==> src/rtl/stream_demux_pkg.sv <==
// Shared constants and occupancy encodings for the 1-to-2 stream demultiplexer.
package stream_demux_pkg;

    localparam int DEMUX_DEPTH = 2;

    typedef enum logic [1:0] {
        EMPTY = 2'd0,
        ONE   = 2'd1,
        TWO   = 2'd2
    } occ_e;

endpackage

==> src/rtl/demux_buffer.sv <==
// Two-entry FIFO for one demux output: occupancy FSM, head-word output and a
// wrapping count of words delivered to the consumer.
module demux_buffer
    import stream_demux_pkg::*;
#(
    parameter int size      = 8,
    parameter int cnt_width = 16
) (
    input  logic                 clk,
    input  logic                 reset,
    input  logic [size-1:0]      push_data,
    input  logic                 push_valid,
    output logic                 full,
    output logic [size-1:0]      out_data,
    output logic                 out_valid,
    input  logic                 out_ready,
    output logic [cnt_width-1:0] out_count
);

    localparam int PTR_W = (DEMUX_DEPTH > 1) ? $clog2(DEMUX_DEPTH) : 1;

    occ_e                 state_q, state_d;
    logic [PTR_W-1:0]     wr_ptr_q, wr_ptr_d;
    logic [PTR_W-1:0]     rd_ptr_q, rd_ptr_d;
    logic [size-1:0]      mem_q [DEMUX_DEPTH];
    logic [size-1:0]      mem_d [DEMUX_DEPTH];
    logic [cnt_width-1:0] count_q, count_d;
    logic                 push;
    logic                 pop;

    // A full buffer refuses pushes even when it is being popped: no pass-through.
    assign full      = (state_q == TWO);
    assign out_valid = (state_q != EMPTY);
    assign push      = push_valid && !full;
    assign pop       = out_valid && out_ready;
    assign out_data  = mem_q[rd_ptr_q];
    assign out_count = count_q;

    always_comb begin
        // NOTE: every output of this block gets a default first so no path leaves it unassigned (no latch).
        state_d  = state_q;
        wr_ptr_d = wr_ptr_q;
        rd_ptr_d = rd_ptr_q;
        mem_d    = mem_q;
        count_d  = count_q;

        if (push) begin
            mem_d[wr_ptr_q] = push_data;
            wr_ptr_d        = wr_ptr_q + 1'b1;
        end
        if (pop) begin
            rd_ptr_d = rd_ptr_q + 1'b1;
            count_d  = count_q + 1'b1;
        end

        case (state_q)
            EMPTY: if (push) state_d = ONE;
            ONE: begin
                if (push && !pop)      state_d = TWO;
                else if (pop && !push) state_d = EMPTY;
            end
            TWO:     if (pop) state_d = ONE;
            default: state_d = EMPTY;
        endcase
    end

    // NOTE: non-blocking assignments for all state so every flop samples pre-edge values.
    always_ff @(posedge clk) begin
        if (reset) begin
            state_q  <= EMPTY;
            wr_ptr_q <= '0;
            rd_ptr_q <= '0;
            count_q  <= '0;
            // NOTE: storage is cleared on reset because out_data must read 0 after reset.
            for (int i = 0; i < DEMUX_DEPTH; i++) mem_q[i] <= '0;
        end else begin
            state_q  <= state_d;
            wr_ptr_q <= wr_ptr_d;
            rd_ptr_q <= rd_ptr_d;
            count_q  <= count_d;
            mem_q    <= mem_d;
        end
    end

endmodule

==> src/rtl/stream_demux.sv <==
// Registered 1-to-2 stream demultiplexer: steers each accepted word to one of
// two independent 2-entry output buffers according to in_select.
module stream_demux
    import stream_demux_pkg::*;
#(
    parameter int size      = 8,
    parameter int cnt_width = 16
) (
    input  logic                 clk,
    input  logic                 reset,
    input  logic [size-1:0]      in_data,
    input  logic                 in_select,
    input  logic                 in_valid,
    output logic                 in_ready,
    output logic [size-1:0]      out0_data,
    output logic                 out0_valid,
    input  logic                 out0_ready,
    output logic [cnt_width-1:0] out0_count,
    output logic [size-1:0]      out1_data,
    output logic                 out1_valid,
    input  logic                 out1_ready,
    output logic [cnt_width-1:0] out1_count
);

    logic full0;
    logic full1;

    // in_ready depends only on registered fullness, never on outN_ready.
    assign in_ready = in_select ? !full1 : !full0;

    demux_buffer #(.size(size), .cnt_width(cnt_width)) u_buf0 (
        .clk        (clk),
        .reset      (reset),
        .push_data  (in_data),
        .push_valid (in_valid && !in_select),
        .full       (full0),
        .out_data   (out0_data),
        .out_valid  (out0_valid),
        .out_ready  (out0_ready),
        .out_count  (out0_count)
    );

    demux_buffer #(.size(size), .cnt_width(cnt_width)) u_buf1 (
        .clk        (clk),
        .reset      (reset),
        .push_data  (in_data),
        .push_valid (in_valid && in_select),
        .full       (full1),
        .out_data   (out1_data),
        .out_valid  (out1_valid),
        .out_ready  (out1_ready),
        .out_count  (out1_count)
    );

endmodule
==> config.mk <==
export PLATFORM = ihp-sg13g2
export DESIGN_NAME = stream_demux
export DESIGN_NICKNAME = d
export VERILOG_FILES = /design/src/rtl/stream_demux_pkg.sv /design/src/rtl/demux_buffer.sv /design/src/rtl/stream_demux.sv
export SDC_FILE = /design/constraint.sdc
export NUM_CORES = 1
export LEC_CHECK = 0
export ABC_AREA = 1
export BUFFER_PORTS_ARGS = -buffer_cell sg13g2_buf_2
export CORE_MARGIN = 24
export CORE_UTILIZATION = 56
export CTS_CLUSTER_DIAMETER = 100
export CTS_CLUSTER_SIZE = 8
export DETAILED_ROUTE_END_ITERATION = 8
export PLACE_DENSITY = 0.82
export SYNTH_ARGS = -nofsm -noshare
export SYNTH_HDL_FRONTEND = slang
export SYNTH_HIERARCHICAL = 1
export SYNTH_SLANG_ARGS = --single-unit
==> constraint.sdc <==
create_clock -name clk -period 2.1 [get_ports clk]
set_clock_uncertainty 0.2 [all_clocks]
set_input_delay 0.105 -clock clk [delete_from_list [all_inputs] [get_ports clk]]
set_output_delay 0.105 -clock clk [all_outputs]
set_load 0.02 [all_outputs]
==> ihp-sg13g2_excerpts/config.mk <==
# From ihp-sg13g2/config.mk (excerpt)
# A value set with ?= is a default, which the design's own settings replace.
export DONT_USE_CELLS += \
sg13g2_lgcp_1 \
sg13g2_sighold \
sg13g2_slgcp_1 \
sg13g2_dfrbp_2
export IO_PLACER_V ?= Metal2
export IO_PLACER_H ?= Metal3
export CORE_MARGIN ?= 17.5
export PLACE_DENSITY ?= 0.65
export MIN_ROUTING_LAYER    ?= Metal2
export MAX_ROUTING_LAYER    ?= Metal5
==> ihp-sg13g2_excerpts/tech.lef <==
# From ihp-sg13g2/lef/sg13g2_tech.lef (excerpt)
LAYER Metal2
  TYPE ROUTING ;
  DIRECTION VERTICAL ;
  PITCH 0.48 ;
  WIDTH 0.20 ;
END Metal2
LAYER Metal3
  TYPE ROUTING ;
  DIRECTION HORIZONTAL ;
  PITCH 0.42 ;
  WIDTH 0.20 ;
END Metal3
LAYER Metal4
  TYPE ROUTING ;
  DIRECTION VERTICAL ;
  PITCH 0.48 ;
  WIDTH 0.20 ;
END Metal4
LAYER Metal5
  TYPE ROUTING ;
  DIRECTION HORIZONTAL ;
  PITCH 0.42 ;
  WIDTH 0.20 ;
END Metal5
# From ihp-sg13g2/lef/sg13g2_stdcell.lef (excerpt)
SITE CoreSite
  CLASS CORE ;
  SIZE 0.48 BY 3.78 ;
END CoreSite
==> ihp-sg13g2_excerpts/setRC.tcl <==
# From ihp-sg13g2/setRC.tcl (excerpt)
# Resistance in kohm and capacitance in pF, per um of wire. Final timing uses extracted values instead.
set_layer_rc -layer Metal2 -resistance 2.53519E-03 -capacitance 1.69121E-04
set_layer_rc -layer Metal3 -resistance 1.54329E-03 -capacitance 1.82832E-04
set_layer_rc -layer Metal4 -resistance 6.31424E-04 -capacitance 1.66454E-04
set_layer_rc -layer Metal5 -resistance 6.84051E-04 -capacitance 8.57431E-05
set_wire_rc -signal -resistance 2.07259E-03 -capacitance 1.73072E-04
set_wire_rc -clock -resistance 2.48603E-03 -capacitance 1.44812E-04
==> ihp-sg13g2_excerpts/cells.lib <==
/* Excerpt of the cell library that the flow read, with its values unchanged. Cells: for some kinds
   of gate, the type with the most total area after synthesis of the first run. It also covers part
   of the worst setup path after layout of the first run. Delay tables are given for some arcs of
   that path, cut to the rows and columns near its slews and loads. Further tables are examples,
   with their first few index points only. Everything else is left out. */
/* ihp-sg13g2/lib/sg13g2_stdcell_typ_1p20V_25C.lib */
library (sg13g2_stdcell_typ_1p20V_25C) {
  delay_model : table_lookup;
  capacitive_load_unit (1,pf);
  leakage_power_unit : "1pW";
  time_unit : "1ns";
  voltage_unit : "1V";
  input_threshold_pct_fall : 50;
  input_threshold_pct_rise : 50;
  nom_temperature : 25;
  nom_voltage : 1.2;
  output_threshold_pct_fall : 50;
  output_threshold_pct_rise : 50;
  slew_lower_threshold_pct_fall : 20;
  slew_lower_threshold_pct_rise : 20;
  slew_upper_threshold_pct_fall : 80;
  slew_upper_threshold_pct_rise : 80;
  operating_conditions (sg13g2_stdcell_typ_1p20V_25C) {
    process : 1;
    temperature : 25;
    voltage : 1.2;
  }
  lu_table_template (TIMING_DELAY_7x7ds1) {
    variable_1 : input_net_transition;
    variable_2 : total_output_net_capacitance;
  }
  power_lut_template (passive_POWER_7x1ds1) {
    variable_1 : input_transition_time;
  }
  cell (sg13g2_dfrbpq_1) {
    area : 48.9888;
    cell_leakage_power : 510.516;
    pin (Q) {
      direction : "output";
      function : "IQ";
      max_capacitance : 0.3;
      timing () {
        related_pin : "CLK";
        timing_sense : non_unate;
        timing_type : rising_edge;
        cell_rise (TIMING_DELAY_7x7ds1) {
          index_1 ("0.0186, 0.0966");
          index_2 ("0.001, 0.0234");
          values ( \
            "0.156312, 0.221556", \
            "0.193883, 0.259702" \
          );
        }
      }
    }
    pin (CLK) {
      direction : "input";
      capacitance : 0.00276968;
      internal_power () {
        rise_power (passive_POWER_7x1ds1) {
          index_1 ("0.0186, 0.0966");
          values ( \
            "0.0110468, 0.0106605" \
          );
        }
      }
    }
    pin (D) {
      direction : "input";
      capacitance : 0.00141962;
    }
    pin (RESET_B) {
      direction : "input";
      capacitance : 0.00508666;
    }
    ff (IQ,IQN) {
      clear : "RESET_B'";
      clocked_on : "CLK";
      next_state : "D";
    }
  }
  cell (sg13g2_inv_1) {
    area : 5.4432;
    cell_leakage_power : 63.0032;
    pin (Y) {
      direction : "output";
      function : "!(A)";
      max_capacitance : 0.3;
    }
    pin (A) {
      direction : "input";
      capacitance : 0.00286745;
    }
  }
  cell (sg13g2_nand2_2) {
    area : 10.8864;
    pin (Y) {
      direction : "output";
      function : "!(A*B)";
      max_capacitance : 0.6;
      timing () {
        related_pin : "A";
        timing_sense : negative_unate;
        timing_type : combinational;
        cell_fall (TIMING_DELAY_7x7ds1) {
          index_1 ("0.0186, 0.0966, 0.174, 0.3294");
          index_2 ("0.001, 0.0468, 0.078");
          values ( \
            "0.027759, 0.128487, 0.194985", \
            "0.0486642, 0.169885, 0.237191", \
            "0.0604594, 0.205843, 0.277278", \
            "0.0763355, 0.262417, 0.345925" \
          );
        }
      }
    }
    pin (A) {
      direction : "input";
      capacitance : 0.00559162;
    }
    pin (B) {
      direction : "input";
      capacitance : 0.00571313;
    }
  }
  cell (sg13g2_nand3_1) {
    area : 9.072;
    pin (Y) {
      direction : "output";
      function : "!(A*B*C)";
      max_capacitance : 0.3;
      timing () {
        related_pin : "A";
        timing_sense : negative_unate;
        timing_type : combinational;
        cell_fall (TIMING_DELAY_7x7ds1) {
          index_1 ("0.0186, 0.0966, 0.174");
          index_2 ("0.001, 0.0234");
          values ( \
            "0.0439296, 0.180243", \
            "0.0694206, 0.217081", \
            "0.0856332, 0.252329" \
          );
        }
      }
    }
    pin (A) {
      direction : "input";
      capacitance : 0.00287977;
    }
    pin (B) {
      direction : "input";
      capacitance : 0.00300949;
    }
    pin (C) {
      direction : "input";
      capacitance : 0.00297917;
    }
  }
  cell (sg13g2_nor2_2) {
    area : 10.8864;
    pin (Y) {
      direction : "output";
      function : "!(A+B)";
      max_capacitance : 0.3;
      timing () {
        related_pin : "B";
        timing_sense : negative_unate;
        timing_type : combinational;
        cell_rise (TIMING_DELAY_7x7ds1) {
          index_1 ("0.0186, 0.0966");
          index_2 ("0.001, 0.0234");
          values ( \
            "0.0310609, 0.0993172", \
            "0.0515849, 0.133242" \
          );
        }
        cell_fall (TIMING_DELAY_7x7ds1) {
          index_1 ("0.0186, 0.0966");
          index_2 ("0.001, 0.0234, 0.039");
          values ( \
            "0.0197571, 0.0476104, 0.0650549", \
            "0.0386333, 0.0870498, 0.10944" \
          );
        }
      }
    }
    pin (A) {
      direction : "input";
      capacitance : 0.00580332;
    }
    pin (B) {
      direction : "input";
      capacitance : 0.00560432;
    }
  }
  cell (sg13g2_nor2b_2) {
    area : 12.7008;
    pin (Y) {
      direction : "output";
      function : "!(A+!B_N)";
      max_capacitance : 0.6;
      timing () {
        related_pin : "B_N";
        timing_sense : positive_unate;
        timing_type : combinational;
        cell_rise (TIMING_DELAY_7x7ds1) {
          index_1 ("0.0186, 0.0966");
          index_2 ("0.001, 0.0468");
          values ( \
            "0.0785573, 0.213982", \
            "0.116584, 0.252127" \
          );
        }
      }
    }
    pin (A) {
      direction : "input";
      capacitance : 0.00567165;
    }
    pin (B_N) {
      direction : "input";
      capacitance : 0.00268047;
    }
  }
  cell (sg13g2_nor3_2) {
    area : 16.3296;
    pin (Y) {
      direction : "output";
      function : "!(A+B+C)";
      max_capacitance : 0.6;
      timing () {
        related_pin : "C";
        timing_sense : negative_unate;
        timing_type : combinational;
        cell_rise (TIMING_DELAY_7x7ds1) {
          index_1 ("0.0186, 0.0966, 0.174, 0.3294");
          index_2 ("0.001, 0.0468, 0.078");
          values ( \
            "0.0462979, 0.253526, 0.390759", \
            "0.0695274, 0.282839, 0.420789", \
            "0.0837911, 0.313448, 0.451341", \
            "0.103388, 0.372808, 0.514885" \
          );
        }
      }
    }
    pin (A) {
      direction : "input";
      capacitance : 0.00575969;
    }
    pin (B) {
      direction : "input";
      capacitance : 0.0057518;
    }
    pin (C) {
      direction : "input";
      capacitance : 0.00557185;
    }
  }
  cell (sg13g2_o21ai_1) {
    area : 9.072;
    cell_leakage_power : 126.64;
    pin (Y) {
      direction : "output";
      function : "!((A1+A2)*B1)";
      max_capacitance : 0.3;
    }
    pin (A1) {
      direction : "input";
      capacitance : 0.00337155;
    }
    pin (A2) {
      direction : "input";
      capacitance : 0.0033406;
    }
    pin (B1) {
      direction : "input";
      capacitance : 0.00320963;
    }
  }
}
# Yosys cells after proc, flatten, opt, wreduce, memory -nomap -nowiden
# Index checks and enable logic that the tools add are counted.
# classes
muxes	23
reduce_logical	25
n_eq_ne	10
order_cmp	6
bitwise	4
add_sub_neg	6
# ops
cell	n
$mux 8	8
$add 16x1->16 const B	2
$bwmux 16	2
$demux 8 s1	2
$mux 2	8
$logic_and 1x1->1	12
$pmux 2 s3	2
$ge 2x2->1 const B	4
$not 1->2	4
$logic_not 1->1	7
$ne 3x1->1 const B	2
$reduce_and 3->1	2
$add 1x1->1 const B	4
$eq 2x1->1 const B	2
$eq 2x2->1 const B	2
$logic_not 2->1	2
$lt 2x1->1 const B	2
$ne 2x1->1 const B	2
$ne 2x2->1 const B	2
$reduce_bool 2->1	2
$mux 1	1
# totals
wordCells	86
ff_bits	72
out_inout_bits	51
input_bits	14

# Logic depth before layout (Yosys ltp)
# Gate-level depths: netlist of the first run.
# logic_depth
ltp_word	8
depth_mapped	11
mapped_depth_nobuf	11

# Hierarchy
# Netlist of the first run, hierarchy kept.
# by_module_without_submodules
module	n_inst	seq_area_each_um2	cells_each	area_each_um2
demux_buffer at u_buf1	1	1763.6	195	3050.0
demux_buffer at u_buf0	1	1763.6	194	3039.1
stream_demux	1	0.0	9	72.6

# Least setup slack after synthesis of the first run
# No wires, ideal clock.
# synth_timing
path_type	reg2reg
from	register u_buf0.count_q[1], in the netlist u_buf0/out_count[1]
to	register u_buf0.count_q[15], in the netlist u_buf0/out_count[15]
slack_ps	389
n_path_buf	0
required_ps	1780
stages_incl_launch_ff	12
t_arrival_ps	1392
setup_ps	120
synth_period_minus_slack_ps	1711
cell_sequence	dfrbpq_1 > nand2_2 > nor2b_1 > nand3_1 > nor3_2 > nand3_1 > nor3_2 > nand3_1 > nor3_2 > nand2_2 > nand2b_2 > nor2b_2
# synth_between
elab_chain_cells	1
# synth_lines
item	line	text
from (decl)	demux_buffer.sv:27	logic [cnt_width-1:0] count_q, count_d;
from (signal assigned)	demux_buffer.sv:80	count_q <= count_d;
$add 16x1->16	demux_buffer.sv:53	count_d = count_q + 1'b1;
# No other way between the ends.
# A chain may end at the register's enable or synchronous reset.

# Worst setup path in the final report of the first run
# layout_timing
from	register u_buf0.state_q[1]
to	register u_buf0.count_q[15], in the netlist u_buf0/out_count[15]
# layout_between
elab_chain_cells	2
# layout_lines
item	line	text
from (decl)	demux_buffer.sv:22	occ_e state_q, state_d;
from (signal assigned)	demux_buffer.sv:77	state_q <= state_d;
$reduce_bool 2->1	demux_buffer.sv:33	assign out_valid = (state_q != EMPTY);
$logic_and 1x1->1	demux_buffer.sv:35	assign pop = out_valid && out_ready;
# No other way between the ends.

# Use of the excerpt's cells after synthesis of the first run
# synth_cells_by_type
lib_cell	n	area_um2
dfrbpq_1	72	3527.2
o21ai_1	54	489.9
inv_1	67	364.7
nor3_2	5	81.6
nand2_2	6	65.3
nand3_1	5	45.4
nor2b_2	3	38.1
nor2_2	3	32.7
types not in the excerpt (14)	183	1516.8
all cells	398	6161.7

# Worst setup path after layout of the first run, arc by arc
# Extracted parasitics: loads include the wires, and delays are computed at the effective capacitance, not at the whole load.
# layout_path_start
path_type	reg2reg
launch_clock_arrival_ns	0.3290
# layout_path_arcs
lib_cell	arc	edge_in_out	input_wire_delay_ns	in_slew_ns	fanout	load_pF	arc_delay_ns	out_arrival_ns
dfrbpq_1	CLK to Q	rise to rise	0.0000	0.0325	4	0.0176	0.2113	0.5403
nor2_2	B to Y	rise to fall	0.0002	0.0792	2	0.0098	0.0517	0.5922
nor2_2	B to Y	fall to rise	0.0000	0.0343	6	0.0223	0.1024	0.6946
nand3_1	A to Y	rise to fall	0.0002	0.1078	3	0.0149	0.1651	0.8600
nor3_2	C to Y	fall to rise	0.0002	0.1505	4	0.0146	0.1461	1.0062
nand3_1	A to Y	rise to fall	0.0001	0.1374	3	0.0132	0.1635	1.1699
nor3_2	C to Y	fall to rise	0.0001	0.1420	4	0.0156	0.1489	1.3189
nand3_1	A to Y	rise to fall	0.0002	0.1419	3	0.0176	0.1964	1.5154
nor3_2	C to Y	fall to rise	0.0003	0.1777	4	0.0198	0.1788	1.6945
nand2_2	A to Y	rise to fall	0.0001	0.1698	2	0.0101	0.0885	1.7831
nand2b_2	B to Y	fall to rise	0.0001	0.0646	1	0.0038	0.0360	1.8191
nor2b_2	B_N to Y	rise to rise	0.0000	0.0272	1	0.0029	0.0884	1.9076
# layout_capture
t_arrival_ns	1.9076
required_ns	2.1117
slack_ns	0.2041

==> results_dict.tcl, run 1 <==
set metrics [dict create \
    initial_core_util_pct 57.7 \
    min_period_ns 1.90 \
    p_per_area_mw_per_mm2 387 \
    synth_seq_cells 72 \
    hold_class "reg2reg" \
    antenna_found_initial 0 \
    postCtsSetupBuffers 0 \
    numPortBuffers 64 \
    clock-sinks 72 \
    critical_path.startpoint_type "flop" \
    wl_metal3_mm 4.28 \
    synth_compound_area_share_pct 13.4 \
    die_h_um 153 \
    dr.pass1.iters 4 \
    drive_above_1_share_pct 17.6 \
    syn_to_final_growth_pct 29.9 \
    critPathKind "reg2reg" \
    track_usage_pct 6.71 \
    rsz0062_at_grt "no" \
    muxShareOfSynthArea_pct 0 \
    wl_per_cell_um 19.1 \
    finalSetupViolCount 0 \
    final_common_cell "inv_1" \
    cts_buffers 17 \
    cts_max_path_buffers 2 \
    path_cells "nor2_2, nor2_2, nand3_1, nor3_2, nand3_1, nor3_2, nand3_1, nor3_2, nand2_2, nand2b_2, nor2b_2" \
    fp.dieW_um 153 \
    routed_wl_mm 11.1 \
    synth_comb_area_leader "simple AND/OR/NAND/NOR gates" \
    syn-cell-area_mm2 0.00616 \
    tightest_slew_ns 0.196 \
    whs_ns 0.0854 \
    yosysSeqAreaShare_pct 57.2 \
    finalNonFillerCells 580 \
    htreeDepth 4 \
    antenna_left 0 \
    yosysTopAreaCell "dfrbpq_1" \
    yosys-top-cells-area "dfrbpq_1 (57%), o21ai_1 (8.0%), inv_1 (5.9%)" \
    top_layer "Metal4" \
    ir_worst_vdd_v 0.0115 \
    n_tap_cell 0 \
    grt_max_degree 17 \
    core_area_mm2 0.0107 \
    cp_max_fo 6 \
    synth_xor_area_share_pct 0.236 \
    hpwlAfterDp_mm 8.46 \
    setup_tns_ns 0 \
    hold_buffers 17 \
    die-area_mm2 0.0234 \
    cts_tree "done" \
    cts-root-buf "buf_4" \
    first_iter_violations 151 \
    io_pins 65 \
    timing.reg2reg.setup_slack_ns 0.20 \
    clkTransAtPathRegs_ns 0.03 \
    first_global_vias 2960 \
    drv_slew 0 \
    max-slew-margin-rel_pct 92.2 \
    fill_cells 493 \
    final_cell_mix "inv_1 (75), dfrbpq_1 (72), tiehi (72)" \
    insertion_delay_ns 0.33 \
    cp.arrival_ns 1.91 \
    hold_viol 0 \
    dr_wl_metal4_um 254 \
    end_kind "flop" \
    dpl.cell_count 538 \
    max_freq_mhz 527 \
    drc 0 \
    leakagePower_nw 212 \
    crit_required_ns 2.11 \
    path_buf_inv 0 \
    n_antenna_cell 0 \
    timing.final.crit_share_pct 90.3 \
    wl_metal2_mm 6.56 \
    fin_util_pct 75.0 \
    failed_checks "max-fanout violations" \
    avgSynthCellArea_um2 15.5 \
    drv_cap 0 \
    critical-path-top-delay-family "simple AND/OR/NAND/NOR gates" \
    yosysWarnings 5 \
    yosys.area_share.simple_pct 20.8 \
    nNetsFinal 588 \
    grt_first_pass_wirelength_mm 17.9 \
    via_count 2958 \
    routed_via_density 5.10 \
    cts_resized 0 \
    p_total_mw 3.10 \
    critPathSlowestCell "dfrbpq_1" \
    num_rows 27 \
    synth.distinct_cells 22 \
    synth_top_area_share_pct 57.2 \
    drv_fanout 1 \
    status "finished, violations left" \
    grt-ovfl-total 0 \
    synthCells 398 \
    crit_path_max_incr_delay_ns 0.21 \
    gp_congestion 0.497 \
]
-- layer usage --
layer   vias to the layer above  track usage, %
Metal1                     1618               -
Metal2                     1284            18.6
Metal3                       56            9.31
Metal4                        0          0.0579
Metal5                        -               0
-- worst register-to-register path: cells and delay by family, from the launching register on --
kind / cells / stage delay, ns
DFF: 1 / 0.21
and+or+nand+nor: 11 / 1.38
-- area by class of cell --
class	count	area, um^2	area share (%)
clock buffers	17	392	4.89
multi-input cells	239	2120	26.5
repair buffers	103	1020	12.7
tie cells	72	523	6.53
flip-flops and latches	72	3530	44.1
clock inverters	8	43.5	0.544
inverters	69	379	4.74
-- cells in the mapped netlist --
library cell / instances
dfrbpq_1: 72
inv_1: 67
o21ai_1: 54
nor2_1: 40
a21oi_1: 37
nand2_1: 33
nor3_1: 29
buf_1: 16
nor2b_1: 11
nand2_2: 6
nand3_1: 5
nor3_2: 5
and2_1: 3
nand4_1: 3
nor2_2: 3
nor2b_2: 3
inv_2: 2
nand2b_1: 2
nand2b_2: 2
nor4_1: 2
tiehi: 2
xnor2_1: 1
-- cells by family (layout without fill, tap and decap cells) --
| family | after synthesis | count (layout) |
|---|---|---|
| xor+xnor | 1 | 1 |
| compound gates | 91 | 91 |
| flops | 72 | 72 |
| other cells | 2 | 72 |
| simple gates | 147 | 147 |
| buf+inv | 85 | 197 |
-- metrics by stage --
step | worst slack, ns | cell area [um^2]
3_5_place_dp | 0.243 | 7290
3_3_place_gp | 0.339 | 7290
5_1_grt | 0.00236 | 8010
4_1_cts | 0.224 | 8010
6_report | 0.204 | 8010
2_1_floorplan | 0.389 | 6670
-- worst paths after layout --
| kind | cells after the start | start | end |
|---|---|---|---|
| setup / recovery | 11 | u_buf0/state_q[1]$_SDFFE_PP0P_ | u_buf0/out_count[15]$_SDFFE_PP0P_ |
| hold / removal | 2 | u_buf0/mem_q[5]$_SDFFE_PP0P_ | u_buf0/mem_q[5]$_SDFFE_PP0P_ |
| setup reg to reg | 11 | u_buf0/state_q[1]$_SDFFE_PP0P_ | u_buf0/out_count[15]$_SDFFE_PP0P_ |
| hold reg to reg | 2 | u_buf0/mem_q[5]$_SDFFE_PP0P_ | u_buf0/mem_q[5]$_SDFFE_PP0P_ |
-- report_power, final --
| group | internal [mW] | total, mW | switching [mW] |
|---|---|---|---|
| sequential | 1.91 | 1.93 | 0.0150 |
| clock | 0.585 | 0.952 | 0.368 |
| combinational | 0.0834 | 0.216 | 0.133 |
-- sequential cells by signal, summed over array words and instances, names as in the netlist --
| register | flops |
|---|---|
| u_buf1/out_count | 16 |
| u_buf0/rd_ptr_q | 1 |
| u_buf1/wr_ptr_q | 1 |
| u_buf0/state_q | 2 |
| u_buf0/wr_ptr_q | 1 |
| u_buf0/out_count | 16 |
| u_buf1/rd_ptr_q | 1 |
| u_buf1/mem_q | 16 |
| u_buf1/state_q | 2 |
| u_buf0/mem_q | 16 |
No activity file was read; power rests on OpenSTA's default activity.
==> run 2: changes to the inputs <==
--- a/config.mk
+++ b/config.mk
@@ -13,6 +13,7 @@
 export CTS_CLUSTER_SIZE = 8
 export DETAILED_ROUTE_END_ITERATION = 8
 export PLACE_DENSITY = 0.82
+export SETUP_SLACK_MARGIN = 0.4
 export SYNTH_ARGS = -nofsm -noshare
 export SYNTH_HDL_FRONTEND = slang
 export SYNTH_HIERARCHICAL = 1
==> run 2 against run 1 <==
The run still ends with max-fanout violations unresolved. Via count up 5.1%. Clock power up 6%. Sequential power about the same. Register-to-register slack better by 0.22 ns. Die area did not move. Power rose by 2.2%. Final area is 3.9% higher. Sequential share of layout area shrank 1.5 points. Setup slack improved by 0.22 ns. Critical path type unchanged. Critical endpoint is now u_buf0/out_count[14]$_SDFFE_PP0P_.
==> results_dict.tcl, run 2 (same netlist as run 1, synthesis figures left out) <==
set metrics [dict create \
    clock-sinks 72 \
    cts_tree "done" \
    crit_required_ns 2.10 \
    drv_fanout 1 \
    die_h_um 153 \
    dr.pass1.iters 4 \
    max_freq_mhz 596 \
    cp_max_fo 4 \
    drv_cap 0 \
    routed_wl_mm 11.7 \
    ir_worst_vdd_v 0.00392 \
    reg2reg_to "u_buf0/out_count[14]$_SDFFE_PP0P_" \
    cts_max_path_buffers 2 \
    finalInstanceArea_mm2 0.00832 \
    critical_path.startpoint_type "flop" \
    htreeDepth 4 \
    first_iter_violations 143 \
    grt_first_pass_wirelength_mm 17.9 \
    wl_per_cell_um 18.9 \
    grt_max_degree 17 \
    failed_checks "max-fanout violations" \
    p_per_area_mw_per_mm2 380 \
    place_area_mm2 0.00731 \
    fp.dieW_um 153 \
    drc 0 \
    clkTransAtPathRegs_ns 0.04 \
    core_area_mm2 0.0107 \
    timing.reg2reg.setup_slack_ns 0.42 \
    p_switching_mw 0.541 \
    leakagePower_nw 198 \
    io_pins 65 \
    setup_tns_ns 0 \
    via_count 3109 \
    antenna_found_initial 0 \
    cts_buffers 17 \
    status "finished, violations left" \
    power_frac_seq_pct 61.0 \
    routed_via_density 5.03 \
    drive_above_1_share_pct 19.1 \
    p_sw_share_pct 17.1 \
    insertion_delay_ns 0.33 \
    n_antenna_cell 0 \
    hpwlAfterDp_mm 8.46 \
    dpl.cell_count 538 \
    intPower_mw 2.62 \
    timing.final.crit_share_pct 80.0 \
    hold_start "u_buf1/mem_q[2]$_SDFFE_PP0P_" \
    pwr-share-clk_pct 32.0 \
    hold_end "u_buf1/mem_q[2]$_SDFFE_PP0P_" \
    grt-ovfl-total 0 \
    nNetsFinal 619 \
    comb_power_share_pct 7.0 \
    track_usage_pct 6.66 \
    max-slew-margin-rel_pct 92.4 \
    tightest_slew_ns 0.190 \
    rsz0062_at_grt "yes" \
    final_cell_mix "inv_1 (74), tiehi (72), buf_2 (66)" \
    num_rows 27 \
    numPortBuffers 64 \
    cp.arrival_ns 1.68 \
    hold_viol 0 \
    syn_to_final_growth_pct 35.1 \
    critPathKind "reg2reg" \
    hold_path_depth 2 \
    end_kind "flop" \
    min_period_ns 1.68 \
    rr_worst_depth 10 \
    finalSetupViolCount 0 \
    finalNonFillerCells 618 \
    gp_congestion 0.492 \
    hold_class "reg2reg" \
    antenna_left 0 \
    n_tap_cell 0 \
    whs_ns 0.0892 \
    timing.rr.start "u_buf0/out_count[1]$_SDFFE_PP0P_" \
    drv_slew 0 \
    first_global_vias 2994 \
    initial_core_util_pct 57.7 \
    fin_util_pct 77.9 \
    die-area_mm2 0.0234 \
    final_common_cell "inv_1" \
    cts-root-buf "buf_4" \
]
## run 2: metrics by stage
stage | worst slack, ns | power (mW)
2_1_floorplan | 0.390 | 2.07
3_3_place_gp | 0.268 | 2.14
3_5_place_dp | 0.161 | 2.14
4_1_cts | 0.405 | 3.17
5_1_grt | 0.275 | 3.27
6_report | 0.421 | 3.17
## run 2: power by group through the flow
stage / Clock [mW] / Combinational, mW / Sequential, mW
after floorplan: 0 / 0.125 / 1.95
after global placement: 0 / 0.187 / 1.95
after detailed placement: 0 / 0.191 / 1.95
after CTS: 1.03 / 0.211 / 1.93
after global routing: 1.09 / 0.248 / 1.93
final: 1.01 / 0.221 / 1.93
## run 2: critical path, stage by stage, from the launching register on
cell	delay [ns]
dfrbpq_2	0.19
nand2_2	0.06
nor2b_2	0.06
nand3_1	0.12
nor3_2	0.12
nand3_1	0.13
nor3_2	0.11
nand3_1	0.14
nor3_2	0.19
o21ai_1	0.13
nor2b_1	0.09
## run 2: layout make-up
type | count | area, um^2
tie | 72 | 523
sequential | 72 | 3540
inverter | 69 | 381
clock inverter | 8 | 43.5
timing repair buffer | 134 | 1250
clock buffer | 24 | 443
multi-input combinational | 239 | 2140
fill | 470 | 2360
## run 2: worst max path at each step
| stage | startpoint | to | cells past startpoint |
|---|---|---|---|
| 2_1_floorplan | u_buf0/state_q[1]$_SDFFE_PP0P_ | u_buf0/out_count[15]$_SDFFE_PP0P_ | 11 |
| 3_3_place_gp | u_buf0/state_q[1]$_SDFFE_PP0P_ | u_buf0/out_count[15]$_SDFFE_PP0P_ | 11 |
| 3_5_place_dp | u_buf0/state_q[1]$_SDFFE_PP0P_ | u_buf0/out_count[15]$_SDFFE_PP0P_ | 11 |
| 4_1_cts | u_buf0/state_q[1]$_SDFFE_PP0P_ | u_buf0/out_count[15]$_SDFFE_PP0P_ | 11 |
| 5_1_grt | u_buf0/out_count[1]$_SDFFE_PP0P_ | u_buf0/out_count[14]$_SDFFE_PP0P_ | 10 |
| 6_report | u_buf0/out_count[1]$_SDFFE_PP0P_ | u_buf0/out_count[14]$_SDFFE_PP0P_ | 10 |
## run 2: metal layers
metal   global-route usage (%)  routed length [um]
Metal5                       0                   0
Metal4                       0                 402
Metal3                    9.22                4530
Metal2                    18.5                6760
## run 2: repair_timing
action	in CTS	in global routing
endpoints found under the setup margin	7	10
hold buffers	17	0
hold endpoints to repair	53	0
setup buffers	10	21
gates cloned	0	0
pin swaps	8	11
resized for setup	0	9
==> run 3: changes to the inputs <==
--- a/config.mk
+++ b/config.mk
@@ -5,14 +5,14 @@
 export SDC_FILE = /design/constraint.sdc
 export NUM_CORES = 1
 export LEC_CHECK = 0
-export ABC_AREA = 1
+export ABC_AREA = 0
 export BUFFER_PORTS_ARGS = -buffer_cell sg13g2_buf_2
 export CORE_MARGIN = 24
-export CORE_UTILIZATION = 56
+export CORE_UTILIZATION = 51
 export CTS_CLUSTER_DIAMETER = 100
 export CTS_CLUSTER_SIZE = 8
 export DETAILED_ROUTE_END_ITERATION = 8
-export PLACE_DENSITY = 0.82
+export PLACE_DENSITY = 0.78
 export SETUP_SLACK_MARGIN = 0.4
 export SYNTH_ARGS = -nofsm -noshare
 export SYNTH_HDL_FRONTEND = slang
==> constraint.sdc (replaced) <==
create_clock -name clk -period 1.3 [get_ports clk]
set_clock_uncertainty 0.2 [all_clocks]
set_input_delay 0.065 -clock clk [delete_from_list [all_inputs] [get_ports clk]]
set_output_delay 0.065 -clock clk [all_outputs]
set_load 0.02 [all_outputs]
==> run 3 against run 2 <==
The run ends with negative hold slack, max-fanout violations, negative setup slack unresolved. Synthesized area increased by 6.5%. Utilization rose by 14 points. Routed wire length grew 92%. Power up 68%. Fmax is 19% higher. Register-to-register slack lost 0.53 ns. Sequential share of layout area decreased by 11 points. Critical path depth fell by 5. First-iteration DRC count increased to 4.4 times the previous value. Flip-flop and latch count stayed put. Global-route usage up 2.4 points. Worst hold slack worse by 0.097 ns. Highest routed layer is now Metal5.
==> results_dict.tcl, run 3 <==
set metrics [dict create \
    grt_first_pass_wirelength_mm 26.3 \
    n_tap_cell 0 \
    status "finished, violations left" \
    setup_tns_ns -0.475 \
    synth_top_area_share_pct 53.7 \
    whs_ns -0.00794 \
    die-area_mm2 0.0261 \
    end_kind "flop" \
    clock-sinks 72 \
    grt-ovfl-total 0 \
    dpl.cell_count 546 \
    clkTransAtPathRegs_ns 0.04 \
    io_pins 65 \
    drv_fanout 1 \
    critPathKind "reg2reg" \
    synthCells 388 \
    yosysSeqAreaShare_pct 53.7 \
    initial_core_util_pct 52.9 \
    finalSetupViolCount 13 \
    htreeDepth 4 \
    drv_cap 0 \
    finalNonFillerCells 694 \
    n_antenna_cell 0 \
    die_h_um 161 \
    setup_ws_ns -0.108 \
    wl_per_cell_um 32.4 \
    failed_checks "negative hold slack, max-fanout violations, negative setup slack" \
    hold_viol 1 \
    tightest_slew_ns 0.273 \
    yosysTopAreaCell "dfrbpq_1" \
    avgSynthCellArea_um2 16.9 \
    dr_wl_metal4_mm 2.85 \
    drc 0 \
    final_cell_mix "buf_8 (91), buf_1 (73), tiehi (72)" \
    fill_cells 285 \
    cts_max_path_buffers 2 \
    drv_slew 0 \
    synth_seq_cells 72 \
    antenna_found_initial 0 \
    synth.distinct_cells 28 \
    timing.final.crit_share_pct 108 \
    wl_metal3_mm 7.57 \
    min_period_ns 1.41 \
    num_rows 29 \
    final_common_cell "buf_8" \
    yosys-top-cells-area "dfrbpq_1 (54%), nand2_1 (8.4%), a21oi_1 (7.0%)" \
    cp_max_fo 3 \
    synth.most_common_cell "nand2_1" \
    cts_tree "done" \
    hold_class "in2reg" \
    cts_buffers 17 \
    leakagePower_nw 212 \
    fp.dieW_um 161 \
    gp_congestion 0.497 \
    first_iter_violations 629 \
    max-slew-margin-rel_pct 89.1 \
    routed_via_density 6.30 \
    hpwlAfterDp_mm 9.71 \
    p_total_mw 5.33 \
    yosysWarnings 5 \
    insertion_delay_ns 0.33 \
    numPortBuffers 64 \
    dr.pass1.iters 5 \
    via_count 4370 \
    synth_commonest_cells "nand2_1 (76), dfrbpq_1 (72), a21oi_1 (51)" \
    first_global_vias 3693 \
    syn-cell-area_mm2 0.00656 \
    wl_metal2_mm 12.0 \
    p_per_area_mw_per_mm2 468 \
    crit_required_ns 1.31 \
    routed_wl_mm 22.5 \
    antenna_left 0 \
    synth_flop_cell "dfrbpq_1" \
    ir_worst_vdd_v 0.00658 \
    rsz0062_at_grt "yes" \
    core_area_mm2 0.0124 \
    fin_util_pct 91.8 \
    cts-root-buf "buf_4" \
    syn_to_final_growth_pct 73.6 \
    grt_max_degree 17 \
    critical_path.startpoint_type "flop" \
    nNetsFinal 695 \
    max_freq_mhz 710 \
    cp.arrival_ns 1.42 \
    track_usage_pct 9.06 \
    drive_above_1_share_pct 40.8 \
]
run 3: changes by cell type after synthesis, sizes merged, moves of 20 or more:
cell | before | now
inv | 69 | 18
o21ai | 54 | 16
nand2 | 39 | 76
mux2 | 0 | 22
nor3 | 34 | 14
run 3: power by group:
group / switching, mW / internal, mW
clock network: 0.701 / 1.01
logic: 0.258 / 0.275
registers: 0.0265 / 3.06
run 3: per-layer routing:
metal / share of wire [%] / up-vias / global-route usage (%)
Metal5: 0.34 / - / 0
Metal4: 13 / 12 / 1.52
Metal3: 34 / 343 / 11.2
Metal2: 53 / 2137 / 25.4
Metal1: - / 1878 / -
run 3: final timing paths:
| path | startpoint | to | slack, ns | cells past startpoint |
|---|---|---|---|---|
| worst max-delay path | u_buf1/state_q[0]$_SDFFE_PP0P_ | u_buf1/out_count[10]$_SDFFE_PP0P_ | -0.11 | 5 |
| worst min-delay path | in_select | u_buf0/state_q[1]$_SDFFE_PP0P_ | -0.008 | 5 |
| worst max register to register | u_buf1/state_q[0]$_SDFFE_PP0P_ | u_buf1/out_count[10]$_SDFFE_PP0P_ | -0.11 | 5 |
| worst min register to register | u_buf1/mem_q[7]$_SDFFE_PP0P_ | u_buf1/mem_q[7]$_SDFFE_PP0P_ | 0.11 | 2 |
run 3: area by class of cell:
type / count / area, um^2 / area share, %
Timing Repair Buffer: 224 / 3540 / 31.0
Tie cell: 72 / 523 / 4.59
Clock inverter: 8 / 43.5 / 0.382
Inverter: 18 / 102 / 0.892
Multi-Input combinational cell: 276 / 3160 / 27.7
Sequential cell: 72 / 3590 / 31.5
Clock buffer: 24 / 443 / 3.88
run 3: kinds of logic after synthesis:
group	after synthesis	share of synthesized area, %
muxes	22	6.08
buffers and inverters	38	3.98
AOI/OAI and AO/OA	67	9.26
other	2	0.221
and+or+nand+nor	169	22.7
DFF	72	53.7
xor gates and xnor gates	18	3.98
run 3: critical path: stages, from the launching register on:
cell	delay (ns)
dfrbpq_2	0.21
o21ai_1	0.13
buf_2	0.12
nor4_2	0.21
nand4_1	0.24
mux2_1	0.19
run 3: timing repair:
| item | CTS | global route |
|---|---|---|
| hold endpoints to repair | 57 | 3 |
| endpoints found under the setup margin | 120 | 123 |
| setup buffers | 55 | 38 |
| hold buffers | 22 | 1 |
| gates resized for setup | 128 | 117 |
| pin swaps | 26 | 46 |
run 3: stage by stage:
step | instance area [um^2] | worst slack [ns]
after detailed placement | 7960 | 0.0241
after global routing | 11400 | -0.154
after CTS | 10200 | 0.0654
after global placement | 7960 | 0.0424
after floorplan | 7240 | 0.0287
final | 11400 | -0.108
